## config.mk

```make
export PLATFORM = asap7
export DESIGN_NAME = qar_alarm_sched
export DESIGN_NICKNAME = d
export VERILOG_FILES = /design/src/rtl/qar_alarm_pkg.sv /design/src/rtl/qar_alarm_slot_regs.sv /design/src/rtl/qar_alarm_sched.sv
export SDC_FILE = /design/constraint.sdc
export NUM_CORES = 1
export LEC_CHECK = 0
export BUFFER_PORTS_ARGS = -buffer_cell BUFx4_ASAP7_75t_R
export CAP_MARGIN = 10
export CORE_UTILIZATION = 25
export CORNER = BC
export DETAILED_ROUTE_END_ITERATION = 7
export MAX_ROUTING_LAYER = M5
export PLACE_DENSITY_LB_ADDON = 0.05
export SYNTH_ARGS = -nofsm -noshare
export SYNTH_HDL_FRONTEND = slang
export SYNTH_SLANG_ARGS = --single-unit
```

## constraint.sdc

```tcl
# times in ps, capacitances in fF
create_clock -name clk -period 450 [get_ports clk]
set_input_delay 135 -clock clk [delete_from_list [all_inputs] [get_ports clk]]
set_output_delay 135 -clock clk [all_outputs]
set_load 5 [all_outputs]
```

## src/rtl/qar_alarm_pkg.sv

```systemverilog
`default_nettype none
// ============================================================================
// Module   : qar_alarm_pkg
// Brief    : Shared constants and types for the qar_alarm_sched alarm block:
//            register word addresses, FSM state type, default slot count.
// Revision : 1.0 - initial release
// ============================================================================
package qar_alarm_pkg;

    localparam int c_NUM_SLOTS_DEFAULT = 4;
    localparam int c_IDX_W             = 2;

    localparam logic [5:0] c_ADDR_CTRL       = 6'h00;
    localparam logic [5:0] c_ADDR_PENDING    = 6'h01;
    localparam logic [5:0] c_ADDR_IRQ_EN     = 6'h02;
    localparam logic [5:0] c_ADDR_ARM        = 6'h03;
    localparam logic [5:0] c_ADDR_STATUS     = 6'h04;
    localparam logic [5:0] c_ADDR_NEXT_DELTA = 6'h06;
    localparam logic [5:0] c_ADDR_SLOT_BASE  = 6'h08;

    typedef enum logic [0:0] {
        ST_IDLE = 1'b0,
        ST_SCAN = 1'b1
    } state_t;

endpackage
`default_nettype wire

```

## src/rtl/qar_alarm_slot_regs.sv

```systemverilog
`default_nettype none
// ============================================================================
// Module   : qar_alarm_slot_regs
// Brief    : Per-slot DEADLINE / PERIOD / armed storage. Offers a bus read
//            port, a bus write port, and an indexed read/update port that the
//            scan uses to reload or disarm the slot it is evaluating.
// Revision : 1.0 - initial release
// ============================================================================
module qar_alarm_slot_regs
    import qar_alarm_pkg::*;
#(
    parameter int NUM_SLOTS = c_NUM_SLOTS_DEFAULT
) (
    input  logic                 clk,
    input  logic                 rst,
    input  logic                 i_bus_wr,
    input  logic [c_IDX_W-1:0]   i_bus_slot,
    input  logic                 i_bus_field,
    input  logic [31:0]          i_bus_wdata,
    input  logic                 i_arm_wr,
    input  logic [NUM_SLOTS-1:0] i_arm_wdata,
    input  logic [c_IDX_W-1:0]   i_rd_slot,
    output logic [31:0]          o_rd_deadline,
    output logic [31:0]          o_rd_period,
    input  logic [c_IDX_W-1:0]   i_scan_idx,
    output logic [31:0]          o_scan_deadline,
    output logic [31:0]          o_scan_period,
    output logic                 o_scan_armed,
    input  logic                 i_scan_reload,
    input  logic                 i_scan_disarm,
    output logic [NUM_SLOTS-1:0] o_armed
);

    logic [31:0]          r_deadline [NUM_SLOTS];
    logic [31:0]          r_period   [NUM_SLOTS];
    logic [NUM_SLOTS-1:0] r_armed;

    // Slot storage: bus writes take priority over the scan's reload/disarm
    always_ff @(posedge clk) begin
        if (rst) begin
            for (int i = 0; i < NUM_SLOTS; i++) begin
                r_deadline[i] <= '0;
                r_period[i]   <= '0;
            end
            r_armed <= '0;
        end else begin
            for (int i = 0; i < NUM_SLOTS; i++) begin
                if (i_bus_wr && int'(i_bus_slot) == i) begin
                    if (i_bus_field) r_period[i]   <= i_bus_wdata;
                    else             r_deadline[i] <= i_bus_wdata;
                end else if (i_scan_reload && int'(i_scan_idx) == i) begin
                    r_deadline[i] <= r_deadline[i] + r_period[i];
                end
            end
            if (i_arm_wr) begin
                r_armed <= i_arm_wdata;
            end else if (i_scan_disarm) begin
                for (int i = 0; i < NUM_SLOTS; i++) begin
                    if (int'(i_scan_idx) == i) r_armed[i] <= 1'b0;
                end
            end
        end
    end

    // Indexed read muxes for the bus and for the scan
    always_comb begin
        o_rd_deadline   = '0;
        o_rd_period     = '0;
        o_scan_deadline = '0;
        o_scan_period   = '0;
        o_scan_armed    = 1'b0;
        for (int i = 0; i < NUM_SLOTS; i++) begin
            if (int'(i_rd_slot) == i) begin
                o_rd_deadline = r_deadline[i];
                o_rd_period   = r_period[i];
            end
            if (int'(i_scan_idx) == i) begin
                o_scan_deadline = r_deadline[i];
                o_scan_period   = r_period[i];
                o_scan_armed    = r_armed[i];
            end
        end
    end

    assign o_armed = r_armed;

endmodule
`default_nettype wire

```

## src/rtl/qar_alarm_sched.sv

```systemverilog
`default_nettype none
// ============================================================================
// Module   : qar_alarm_sched
// Brief    : Alarm scheduler. On each enabled timer tick, scans the alarm
//            slots one per cycle, sets PENDING on exact deadline matches and
//            reloads periodic slots or disarms one-shot slots.
// Config   : define QAR_ALARM_SCHED_NEXT_EN to build the next-deadline
//            tracker (NEXT_DELTA); otherwise NEXT_DELTA reads 0.
// Revision : 1.0 - initial release
// ============================================================================
module qar_alarm_sched
    import qar_alarm_pkg::*;
#(
    parameter int NUM_SLOTS = c_NUM_SLOTS_DEFAULT
) (
    input  logic        clk,
    input  logic        rst,
    input  logic        tick,
    input  logic [31:0] count,
    input  logic        bus_write,
    input  logic        bus_read,
    input  logic [5:0]  addr_word,
    input  logic [31:0] wdata,
    output logic [31:0] rdata,
    output logic        irq,
    output logic        busy
);

    state_t               r_state;
    state_t               w_state_next;
    logic                 r_enable;
    logic                 r_overrun;
    logic [NUM_SLOTS-1:0] r_pending;
    logic [NUM_SLOTS-1:0] r_irq_en;
    logic [31:0]          r_snap;
    logic [c_IDX_W-1:0]   r_idx;

    logic                 w_sel_slot, w_wr_slot, w_wr_arm, w_wr_ctrl;
    logic                 w_wr_pend, w_wr_ien, w_wr_status;
    logic                 w_scan, w_start, w_abort, w_conflict, w_eval, w_last;
    logic                 w_match, w_scan_reload, w_scan_disarm;
    logic [NUM_SLOTS-1:0] w_pend_set, w_pend_clr, w_armed;
    logic [31:0]          w_rd_deadline, w_rd_period;
    logic [31:0]          w_scan_deadline, w_scan_period;
    logic                 w_scan_armed;
    logic [31:0]          w_next_delta;

    // Address decode; slot registers live at 0x8 + 2*slot + field
    assign w_sel_slot  = (addr_word[5:3] == c_ADDR_SLOT_BASE[5:3]) && (int'(addr_word[2:1]) < NUM_SLOTS);
    assign w_wr_slot   = bus_write && w_sel_slot;
    assign w_wr_arm    = bus_write && (addr_word == c_ADDR_ARM);
    assign w_wr_ctrl   = bus_write && (addr_word == c_ADDR_CTRL);
    assign w_wr_pend   = bus_write && (addr_word == c_ADDR_PENDING);
    assign w_wr_ien    = bus_write && (addr_word == c_ADDR_IRQ_EN);
    assign w_wr_status = bus_write && (addr_word == c_ADDR_STATUS);

    // Scan control: a bus write touching the slot under evaluation wins and
    // skips it; clearing enable stops the scan without evaluating further.
    assign w_scan        = (r_state == ST_SCAN);
    assign w_start       = (r_state == ST_IDLE) && tick && r_enable;
    assign w_abort       = w_scan && w_wr_ctrl && !wdata[0];
    assign w_conflict    = w_wr_arm || (w_wr_slot && addr_word[2:1] == r_idx);
    assign w_eval        = w_scan && !w_abort && !w_conflict;
    assign w_last        = (int'(r_idx) == NUM_SLOTS - 1);
    assign w_match       = w_eval && w_scan_armed && (w_scan_deadline == r_snap);
    assign w_scan_reload = w_match && (w_scan_period != 32'h0);
    assign w_scan_disarm = w_match && (w_scan_period == 32'h0);
    assign w_pend_clr    = w_wr_pend ? wdata[NUM_SLOTS-1:0] : '0;

    qar_alarm_slot_regs #(
        .NUM_SLOTS (NUM_SLOTS)
    ) u_slot_regs (
        .clk             (clk),
        .rst             (rst),
        .i_bus_wr        (w_wr_slot),
        .i_bus_slot      (addr_word[2:1]),
        .i_bus_field     (addr_word[0]),
        .i_bus_wdata     (wdata),
        .i_arm_wr        (w_wr_arm),
        .i_arm_wdata     (wdata[NUM_SLOTS-1:0]),
        .i_rd_slot       (addr_word[2:1]),
        .o_rd_deadline   (w_rd_deadline),
        .o_rd_period     (w_rd_period),
        .i_scan_idx      (r_idx),
        .o_scan_deadline (w_scan_deadline),
        .o_scan_period   (w_scan_period),
        .o_scan_armed    (w_scan_armed),
        .i_scan_reload   (w_scan_reload),
        .i_scan_disarm   (w_scan_disarm),
        .o_armed         (w_armed)
    );

    // One-hot pending set for the slot that matched this cycle
    always_comb begin
        w_pend_set = '0;
        for (int i = 0; i < NUM_SLOTS; i++) begin
            if (w_match && int'(r_idx) == i) w_pend_set[i] = 1'b1;
        end
    end

    // FSM state register
    always_ff @(posedge clk) begin
        if (rst) r_state <= ST_IDLE;
        else     r_state <= w_state_next;
    end

    // FSM next state: IDLE starts on an enabled tick, SCAN ends after the last slot
    always_comb begin
        w_state_next = r_state;
        case (r_state)
            ST_IDLE: if (w_start) w_state_next = ST_SCAN;
            ST_SCAN: if (w_abort || w_last) w_state_next = ST_IDLE;
            default: w_state_next = ST_IDLE;
        endcase
    end

    // Control/status registers and scan bookkeeping; set wins over W1C
    always_ff @(posedge clk) begin
        if (rst) begin
            r_enable  <= 1'b0;
            r_overrun <= 1'b0;
            r_pending <= '0;
            r_irq_en  <= '0;
            r_snap    <= '0;
            r_idx     <= '0;
        end else begin
            if (w_wr_ctrl) r_enable <= wdata[0];
            if (w_wr_ien)  r_irq_en <= wdata[NUM_SLOTS-1:0];
            r_pending <= (r_pending & ~w_pend_clr) | w_pend_set;
            r_overrun <= (r_overrun & ~(w_wr_status & wdata[0])) | (w_scan & tick);
            if (w_start) begin
                r_snap <= count;
                r_idx  <= '0;
            end else if (w_scan) begin
                r_idx <= r_idx + c_IDX_W'(1);
            end
        end
    end

`ifdef QAR_ALARM_SCHED_NEXT_EN
    logic [31:0] r_min, r_next_delta, w_slot_delta, w_min_in, w_min_new;

    // Distance from snap to this slot's post-reload deadline; unarmed slots give all-ones
    always_comb begin
        w_slot_delta = '1;
        if (w_scan_armed && !w_scan_disarm) begin
            w_slot_delta = (w_scan_reload ? (w_scan_deadline + w_scan_period) : w_scan_deadline) - r_snap;
        end
        w_min_in  = (r_idx == '0) ? '1 : r_min;
        w_min_new = (w_slot_delta < w_min_in) ? w_slot_delta : w_min_in;
    end

    // Running minimum across the scan, published when the last slot is done
    always_ff @(posedge clk) begin
        if (rst) begin
            r_min        <= '0;
            r_next_delta <= '0;
        end else if (w_scan && !w_abort) begin
            r_min <= w_min_new;
            if (w_last) r_next_delta <= w_min_new;
        end
    end

    assign w_next_delta = r_next_delta;
`else
    assign w_next_delta = '0;
`endif

    // Combinational register read
    always_comb begin
        rdata = '0;
        if (bus_read && !rst) begin
            if (w_sel_slot) begin
                rdata = addr_word[0] ? w_rd_period : w_rd_deadline;
            end else begin
                case (addr_word)
                    c_ADDR_CTRL:       rdata = {31'b0, r_enable};
                    c_ADDR_PENDING:    rdata = 32'(r_pending);
                    c_ADDR_IRQ_EN:     rdata = 32'(r_irq_en);
                    c_ADDR_ARM:        rdata = 32'(w_armed);
                    c_ADDR_STATUS:     rdata = {30'b0, w_scan, r_overrun};
                    c_ADDR_NEXT_DELTA: rdata = w_next_delta;
                    default:           rdata = '0;
                endcase
            end
        end
    end

    assign irq  = (|(r_pending & r_irq_en)) && !rst;
    assign busy = w_scan && !rst;

endmodule
`default_nettype wire

```

==> impl_metrics.json, run 1 <==
{
  "status": "finished with violations",
  "violations": "setup timing",
  "min_from": "r_overrun",
  "synth_compound_area_share_pct": 31.0,
  "synthTopCellsByCount": "INVx1 (310), DFFHQNx1 (305), NAND2x1 (260)",
  "grt_setup_unrepaired": "true",
  "ctsHoldBuffers": 0,
  "dp_hpwl_um": 13800,
  "die_h_um": 40.9,
  "fmax_mhz": 2220,
  "synthSimpleGateAreaFrac_pct": 21.7,
  "synth_comb_area_leader": "compound AO/OA/AOI/OAI gates",
  "worstSetupPathType": "input pin to primary output",
  "yosysWarningCount": 1,
  "placed_cell_area_um2": 400,
  "grt_pass1_vias": 27300,
  "seq_area_frac_synth_pct": 23.5,
  "syn_avg_cell_area_um2": 0.122,
  "antenna_left": 0,
  "wl_m3_um": 8250,
  "layout_min_cycle_time_ps": 450,
  "slew_headroom_pct": 30.9,
  "setup_viol": 2,
  "cp-start-kind": "input pin",
  "whs_path_depth": 2,
  "via_per_inst": 9.15,
  "clk_pin_slew_ps": 15,
  "crit_required_ps": 315,
  "antenna_cells": 0,
  "synth_area_um2": 379,
  "ys_top_cells_by_area": "DFFHQNx1 (23%), NAND2x1 (6.0%), XOR2x2 (5.9%)",
  "drive_gt1_share_pct": 42.8,
  "netlist_instances": 3107,
  "fin_ws_ps": -0.406,
  "p_per_area_nw_per_um2": 5580,
  "fill_cells": 6920,
  "cts_made_buffers": 22,
  "die_w_um": 40.9,
  "synthAdderAreaFrac_pct": 4.68,
  "regToRegEndpoint": "u_slot_regs.r_deadline[0][37]",
  "crit_path_max_fanout": 5,
  "yosysTopAreaCell": "DFFHQNx1",
  "yosysUniqueCellTypes": 44,
  "drv_slew": 0,
  "reg2reg_slack_ps": 19,
  "synth_flop_cell": "DFFHQNx1",
  "io_pins": 109,
  "cap_violations": 0,
  "grt_max_degree": 53,
  "peakVddDrop_mv": 2.91,
  "core_um2": 1500,
  "wl_per_cell_um": 4.81,
  "cp-end-kind": "primary output",
  "overflow": 0,
  "finalNetCount": 3253,
  "grt_use_total_pct": 15.3,
  "final_hold_viol_count": 0,
  "netlist.area_leader.share_pct": 23.5,
  "vias": 32400,
  "cts_root_buf": "BUFx8",
  "h-tree-depth": 1,
  "cp.arrival_ps": 315,
  "dieArea_um2": 1670,
  "holdCritPathClass": "flip-flop to flip-flop",
  "fin_skew_ps": 11.8,
  "drcViolationCount": 0,
  "synth_seq_cells": 305,
  "worst_r2r_path_depth": 14,
  "yosys.area_share.xor_xnor_pct": 10.4,
  "clock_latency_ps": 79,
  "hold_end": "r_overrun",
  "cts.path.max_buffers": 3,
  "finalCritPeriodShare_pct": 100,
  "m4_length_um": 1150,
  "start_util_pct": 25.2,
  "totalPowerFinal_mw": 2.29,
  "dr.pass1.iters": 4,
  "postLayoutCellArea_um2": 411,
  "cts_tree": "done",
  "async_flop_share_pct": 0,
  "rows": 143,
  "drt_iter0_drc": 906,
  "wl_um": 17100,
  "yosysMostFrequentCell": "INVx1",
  "worstMarginPinSlew_ps": 221,
  "synth_nets": 3186,
  "port_buffers": 108,
  "rr_startpoint": "r_idx[0]",
  "gp_congestion": 0.696,
  "p_leak_nw": 306,
  "wl_m2_um": 7320,
  "syn2layout_area_growth_pct": 8.51,
  "grt_pass1_wl_um": 22300,
  "cts.sinks": 305
}
[worst max-delay path by stage]
| stage | startpoint | cells after the start | slack (ps) | to |
|---|---|---|---|---|
| 2_1_floorplan | addr_word[2] | 7 | 19 | rdata[11] |
| 4_1_cts | addr_word[2] | 10 | 2 | rdata[0] |
| 5_1_grt | addr_word[4] | 8 | -2 | rdata[0] |
| 3_3_place_gp | addr_word[1] | 9 | -20 | rdata[1] |
| 6_report | addr_word[4] | 8 | -0.4 | rdata[0] |
| 3_5_place_dp | addr_word[1] | 9 | -21 | rdata[0] |
[layer usage]
metal  GRT usage, %  vias up  share of wire (%)
M3             24.4     1734                 48
M2             28.4    19200                 43
M7                -        -                  0
M5             1.44        0                2.0
M6                -        0                  0
M1                -    11300                  -
M4             2.62      171                6.7
[registers in the layout, indices dropped and copies added, names as in the netlist]
signal                  flops
u_slot_regs.r_deadline    128
u_slot_regs.r_period      128
r_snap                     32
r_irq_en                    4
r_pending                   4
u_slot_regs.o_armed         4
r_idx                       2
r_enable                    1
r_overrun                   1
r_state                     1
[layout by cell type (no fill, tap or decap), types with 47 or more instances in the layout]
master | Yosys | routed
BUFx3 | 15 | 125
OA211x2 | 187 | 187
AO32x1 | 144 | 144
NOR2x1 | 64 | 64
AOI21x1 | 47 | 47
NAND2x1 | 260 | 259
DFFHQNx1 | 305 | 304
INVx1 | 310 | 306
BUFx6f | 3 | 63
BUFx4 | 0 | 101
AND4x1 | 49 | 49
AND3x1 | 53 | 53
AO22x1 | 82 | 81
OR3x1 | 129 | 126
AO21x1 | 154 | 154
XOR2x2 | 140 | 140
OA21x2 | 136 | 136
AND2x2 | 115 | 113
XNOR2x2 | 105 | 105
OR2x2 | 118 | 117
OAI21x1 | 52 | 52
MAJx2 | 129 | 129
[metrics by stage]
stage | setup TNS [ps] | setup WS [ps] | hold WS (ps) | std cells | utilization [%]
2_1_floorplan | 0 | 18.7 | 42.2 | 3107 | -
6_report | -0.763 | -0.406 | 48.3 | 3547 | 27.4
5_1_grt | -1.75 | -1.75 | 49.9 | 3547 | 27.4
4_1_cts | 0 | 2.23 | 47.9 | 3547 | 27.4
3_3_place_gp | -199 | -19.7 | 47.4 | 3505 | 26.7
3_5_place_dp | -235 | -21.2 | 47.3 | 3505 | 26.7
[cell type report]
class,instances,area [um2],share of cell area (%)
multi-input combinational,2237,257,62.5
sequential,305,89.0,21.6
timing repair buffer,297,31.8,7.74
inverter,311,13.7,3.34
tap,358,10.4,2.54
clock buffer,31,8.09,1.97
clock inverter,8,0.962,0.234
[critical path: stages]
cell	delay [ps]
BUFx4	18
OR4x1	36
BUFx6f	18
OR3x1	19
OA211x2	26
OA211x2	31
NOR2x1	12
BUFx6f	15
[report_power, final]
part / switching [mW] / leakage [nW] / internal [mW]
clock network: 0.463 / 8.60 / 0.515
logic: 0.156 / 247 / 0.116
registers: 0.0122 / 50.4 / 1.03
total: 0.631 / 306 / 1.66
[cell families after synthesis]
| group | count (synthesis) |
|---|---|
| simple gates | 884 |
| fa+ha+maj | 133 |
| buf+inv | 565 |
| flops | 305 |
| compound gates | 975 |
| xor+xnor | 245 |
[what timing repair did]
item / 4_1_cts / 5_1_grt
pin swaps: 9 / 7
resized for setup: 33 / 6
endpoints found under the setup margin: 31 / 10
setup buffers: 2 / 1
cloned: 1 / 0
Note: power is estimated with default switching activity, not from simulation.
==> inputs of run 2 (changes only) <==
- PLACE_DENSITY: default -> 0.43
- PLACE_DENSITY_LB_ADDON: 0.05 -> default
==> run 2 against run 1 <==
  * The flow now finishes without violations
  * Register-to-register slack got worse by 3 ps
  * Worst setup slack improved by 3.9 ps
  * Combinational power fell by 2%
  * Sequential share of layout area grew 0.16 points
  * First-iteration DRC count increased by 2.6%
  * Critical path depth rose by 1
  * Die area is the same
  * Fmax increased by 0.88%
  * Non-clock buffer count fell by 24
  * Largest cell class unchanged
==> impl_metrics.json, run 2 (synthesis results as in run 1) <==
{
  "status": "finished clean",
  "critPathMostFrequentCell": "BUFx6f",
  "mostFrequentLayoutCells": "INVx1 (306), DFFHQNx1 (304), NAND2x1 (258), OA211x2 (187), AO21x1 (154)",
  "cap_violations": 0,
  "final_hold_viol_count": 0,
  "drt_iter0_drc": 930,
  "rows": 143,
  "numPlacedInstances": 3472,
  "reg2reg_slack_ps": 16,
  "final_cells": 3519,
  "crit_required_ps": 315,
  "dr.pass1.iters": 4,
  "setup_tns_ps": 0,
  "port_buffers": 108,
  "cp-end-kind": "primary output",
  "h-tree-depth": 1,
  "cp_top_family": "simple AND/OR/NAND/NOR gates",
  "start_util_pct": 25.2,
  "via_per_inst": 9.23,
  "dp_slack_ps": -11.5,
  "path_depth": 9,
  "worstMarginPinSlew_ps": 215,
  "grt_pass1_vias": 26400,
  "finalCritPeriodShare_pct": 99.2,
  "drive_gt1_share_pct": 42.3,
  "cts.sinks": 305,
  "dp_hpwl_um": 12200,
  "die_w_um": 40.9,
  "antenna_cells": 0,
  "wl_um": 15400,
  "cts_made_buffers": 20,
  "overflow": 0,
  "slew_headroom_pct": 32.7,
  "grt_max_degree": 97,
  "crit_buf_inv": 4,
  "holdCritPathClass": "flip-flop to flip-flop",
  "crit_path_max_fanout": 5,
  "cp-start-kind": "input pin",
  "cts.path.max_buffers": 3,
  "rr_startpoint": "r_idx[0]",
  "worstSetupPathType": "input pin to primary output",
  "slowest_stage": "OA211x2",
  "finalNetCount": 3227,
  "syn2layout_area_growth_pct": 7.70,
  "cts_tree": "done",
  "io_pins": 109,
  "grt_use_total_pct": 13.7,
  "totalPowerFinal_mw": 2.22,
  "crit_path_end": "rdata[0]",
  "layout_commonest_cell": "INVx1",
  "grt_pass1_wl_um": 20400,
  "drv_slew": 0,
  "fin_skew_ps": 14.7,
  "startpoint": "addr_word[1]",
  "cts_root_buf": "BUFx8",
  "p_leak_nw": 301,
  "reg_top3": "u_slot_regs.r_deadline: 128 flops, u_slot_regs.r_period: 128 flops, r_snap: 32 flops",
  "clk_pin_slew_ps": 13,
  "cp.arrival_ps": 311,
  "peakVddDrop_mv": 4.18,
  "wl_per_cell_um": 4.37,
  "setup_viol": 0,
  "placed_cell_area_um2": 397,
  "clock_latency_ps": 81,
  "fin_util_pct": 27.2,
  "max_stage_delay_ps": 30,
  "vias": 32500,
  "core_um2": 1500,
  "fmax_mhz": 2240,
  "gp_congestion": 0.728,
  "whs_ps": 51.0,
  "die_h_um": 40.9,
  "drcViolationCount": 0,
  "layout_min_cycle_time_ps": 446,
  "antenna_left": 0,
  "postLayoutCellArea_um2": 408,
  "p_per_area_nw_per_um2": 5440,
  "fin_ws_ps": 3.53,
  "crit_chain": "BUFx4f > BUFx6f > OR2x6 > BUFx6f > OR3x1 > OA211x2 > OA211x2 > NOR2x1 > BUFx6f",
  "regToRegEndpoint": "u_slot_regs.r_deadline[0][73]",
  "dieArea_um2": 1670,
  "worst_r2r_path_depth": 11,
  "grt_setup_unrepaired": "false"
}
[run 2: routing by layer]
| layer | vias to the layer above | global-route usage, % | wire length, um | part of all wire, % |
|---|---|---|---|---|
| M7 | - | - | 0 | 0 |
| M6 | 0 | - | 0 | 0 |
| M5 | 0 | 0.956 | 214 | 1.4 |
| M4 | 156 | 2.04 | 1160 | 7.6 |
| M3 | 1910 | 20.9 | 7220 | 47 |
| M2 | 19200 | 27.0 | 6780 | 44 |
| M1 | 11300 | - | - | - |
[run 2: final cells by class]
class                      count  area [um2]
inverter                     311        13.7
timing repair buffer         273        29.5
tap                          358        10.4
clock inverter                 5       0.758
multi-input combinational   2237         257
clock buffer                  30        7.48
sequential                   305        89.0
fill                        6986        1090
[run 2: tightest hold or removal path, delay by kind of cell, from the launching register on]
family	cells	cell delay (ps)
AOI/OAI and AO/OA	2	21
DFF	1	42
[run 2: repair_timing]
| action | CTS | global route |
|---|---|---|
| setup buffers | 1 | 7 |
| hold buffers | 0 | 0 |
| pin swaps | 2 | 4 |
| setup endpoints to repair | 30 | 29 |
| gates resized for setup | 29 | 10 |
| cloned | 3 | 1 |
[run 2: worst min path at each step]
stage,depth (start not counted),to,slack [ps],start
after floorplan,1,u_slot_regs.r_deadline[0][114],42,u_slot_regs.r_deadline[0][114]
after global placement,2,r_enable,50,r_enable
after detailed placement,2,r_overrun,50,r_overrun
after CTS,2,r_enable,51,r_enable
after global routing,2,r_enable,52,r_enable
final,2,r_pending[3],51,r_pending[3]
[run 2: where the power goes]
| group | internal, mW | switching (mW) |
|---|---|---|
| logic | 0.116 | 0.151 |
| registers | 1.03 | 0.0137 |
| clock network | 0.473 | 0.436 |
| total | 1.62 | 0.601 |
==> inputs of run 3 (changes only) <==
- SYNTH_HIERARCHICAL: default -> 1
- SYNTH_MINIMUM_KEEP_SIZE: default -> 0
==> run 3 against run 2 <==
  * The flow now finishes with violations (setup timing)
  * Global-route usage down 1.0 points
  * First-iteration DRC count is 11% lower
  * Clock power increased by 4.1%
  * Clock skew fell by 4.5 ps
  * Combinational power rose by 22%
  * Sequential share of layout area fell by 2.5 points
  * Flip-flop and latch count unchanged
  * Sequential power about the same
  * Critical path type is now flip-flop to flip-flop
  * Largest cell class unchanged
==> impl_metrics.json, run 3 <==
{
  "status": "finished with violations",
  "violations": "setup timing",
  "yosys.area_share.xor_xnor_pct": 10.1,
  "grt_max_degree": 56,
  "gp_congestion": 0.685,
  "rows": 150,
  "ctsHoldBuffers": 0,
  "via_per_inst": 8.57,
  "netlist_instances": 3539,
  "synth_flop_cell": "DFFHQNx1",
  "h-tree-depth": 1,
  "p_sw_share_pct": 26.6,
  "holdCritPathClass": "flip-flop to flip-flop",
  "syn2layout_area_growth_pct": 11.9,
  "synthAdderAreaFrac_pct": 4.14,
  "layout_min_cycle_time_ps": 468,
  "cap_violations": 0,
  "synthSimpleGateAreaFrac_pct": 19.8,
  "port_buffers": 108,
  "antenna_cells": 0,
  "die_w_um": 42.6,
  "crit_path_max_fanout": 17,
  "syn_avg_cell_area_um2": 0.117,
  "netlist.area_leader.share_pct": 21.6,
  "die_h_um": 42.6,
  "cp-start-kind": "flip-flop",
  "io_pins": 109,
  "yosysUniqueCellTypes": 50,
  "dieArea_um2": 1820,
  "synth_nets": 3618,
  "totalPowerFinal_mw": 2.32,
  "grt_use_total_pct": 12.7,
  "antenna_left": 0,
  "yosysWarningCount": 33,
  "pwr-share-seq_pct": 45.1,
  "clk_pin_slew_ps": 15,
  "synthTopCellsByCount": "AO21x1 (429), BUFx2 (349), DFFHQNx1 (305)",
  "seq_area_frac_synth_pct": 21.6,
  "synth_comb_area_leader": "compound AO/OA/AOI/OAI gates",
  "synth_seq_cells": 305,
  "cts.path.max_buffers": 3,
  "final_hold_viol_count": 0,
  "synth_area_um2": 413,
  "setup_viol": 82,
  "grt_setup_unrepaired": "true",
  "dr.pass1.iters": 6,
  "max_stage_delay_ps": 51,
  "switchingPower_uw": 618,
  "grt_pass1_wl_um": 20800,
  "layout_commonest_cell": "AO21x1",
  "yosysMostFrequentCell": "AO21x1",
  "clock_latency_ps": 75,
  "cts_tree": "done",
  "drt_iter0_drc": 829,
  "wl_um": 15600,
  "whs_ps": 45.7,
  "cts_made_buffers": 21,
  "p_per_area_nw_per_um2": 5020,
  "crit_required_ps": 517,
  "mostFrequentLayoutCells": "AO21x1 (411), DFFHQNx1 (303), NAND2x1 (288), INVx1 (264), OA21x2 (237)",
  "multi_input_area_um2": 286,
  "numPlacedInstances": 3953,
  "drive_gt1_share_pct": 45.0,
  "fill_cells": 7722,
  "yosysTopAreaCell": "DFFHQNx1",
  "worstMarginPinSlew_ps": 218,
  "fin_ws_ps": -18.3,
  "cts_root_buf": "BUFx8",
  "grt_pass1_vias": 28600,
  "ys_top_cells_by_area": "DFFHQNx1 (22%), AO21x1 (9.1%), NAND2x1 (6.3%)",
  "slowest_stage": "DFFHQNx2",
  "synth_compound_area_share_pct": 34.9,
  "fin_skew_ps": 10.3,
  "worstSetupPathType": "flip-flop to flip-flop",
  "power_frac_comb_pct": 14.1,
  "peakVddDrop_mv": 3.39,
  "crit_chain": "INVx5 > BUFx6f > BUFx6f > NOR2x1 > AO21x1 > AO21x2 > NAND2x1 > OA211x2 > AND4x1 > AND5x2 > OA211x2 > AND3x1 > AND3x4 > INVx4 > OA211x2 > BUFx6f > AO32x1 > AO21x1",
  "drcViolationCount": 0,
  "async_flop_share_pct": 0,
  "vias": 34700,
  "dp_hpwl_um": 12000,
  "fmax_mhz": 2140,
  "final_cells": 4050,
  "dp_slack_ps": -18.1,
  "wl_per_cell_um": 3.85,
  "core_um2": 1640,
  "finalCritPeriodShare_pct": 104,
  "finalNetCount": 3740,
  "start_util_pct": 25.1,
  "slew_headroom_pct": 31.8,
  "p_leak_nw": 366,
  "drv_slew": 0,
  "regArea_um2": 89.0,
  "cp-end-kind": "flip-flop",
  "cts.sinks": 305,
  "cp.arrival_ps": 535,
  "reg_top3": "u_slot_regs/r_deadline: 128 flops, u_slot_regs/r_period: 128 flops, r_snap: 32 flops",
  "power.internal_mw": 1.70,
  "clock_power_share_pct": 40.8,
  "overflow": 0
}
-- run 3: changes by cell type in the layout (fill, tap and decap cells not counted), moves of 52 or more --
cell     previous run  this run
AO21x1            154       411
AO22x1             79         4
AO32x1            144        78
BUFx3              99       223
BUFx6f             57       109
NOR2x1             64       163
OA21x2            136       237
OAI21x1            52       195
OR3x1             127        59
-- run 3: what timing repair did --
action	in CTS	in global routing
setup buffers	14	27
resized for setup	123	114
pin swaps	21	17
endpoints found under the hold margin	0	0
cloned	11	12
setup endpoints to repair	107	119
-- run 3: cell type report --
class                   instances  share of cell area (%)
multi-input cells            2599                    61.9
flip-flops and latches        305                    19.3
repair buffers                463                    12.0
inverters                     270                    2.62
well taps                     376                    2.38
clock buffers                  31                    1.76
clock inverters                 5                  0.0916
repair inverters                1                  0.0126
-- run 3: stage by stage --
step	utilization [%]	TNS (ps)	area, um2
2_1_floorplan	-	-1.01	414
3_3_place_gp	26.7	-639	438
3_5_place_dp	26.7	-529	438
4_1_cts	27.6	-46.8	453
5_1_grt	28.1	-1000	461
6_report	28.1	-559	461
-- run 3: metal layers --
metal / track usage, % / vias up / wire length, um
M2: 24.8 / 20200 / 6830
M3: 19.1 / 1771 / 7210
M4: 2.38 / 112 / 1310
M7: - / - / 0
M6: - / 0 / 0
M5: 0.966 / 0 / 225
M1: - / 12600 / -
-- run 3: final timing paths --
check                                             from                             to  slack, ps  cells past startpoint
worst max-delay path                          r_idx[1]  u_slot_regs/r_deadline[3][12]        -18                     18
worst min register to register  u_slot_regs/o_armed[0]         u_slot_regs/o_armed[0]         46                      2
worst max register to register                r_idx[1]  u_slot_regs/r_deadline[3][12]        -18                     18
worst min-delay path            u_slot_regs/o_armed[0]         u_slot_regs/o_armed[0]         46                      2
-- run 3: kinds of logic (layout without fill, tap and decap cells) --
| group | Yosys count | count (layout) |
|---|---|---|
| flip-flops | 305 | 305 |
| XOR/XNOR | 258 | 258 |
| buffers and inverters | 635 | 770 |
| AND/OR/NAND/NOR | 902 | 902 |
| AO/OA/AOI/OAI | 1311 | 1311 |
| adder cells (fa/ha/maj) | 128 | 128 |
-- run 3: worst max-delay path, delay by kind of cell, from the launching register on --
kind,cells,cell delay [ps]
simple gates,6,126
flops,1,51
compound gates,7,169
buf+inv,5,79
-- run 3: power groups by stage --
stage / sequential (mW) / clock [mW] / combinational [mW]
global route: 1.04 / 0.988 / 0.336
global placement: 1.08 / 0 / 0.283
finish: 1.05 / 0.946 / 0.326
floorplan: 1.07 / 0 / 0.191
detailed placement: 1.08 / 0 / 0.283
CTS: 1.05 / 0.959 / 0.301
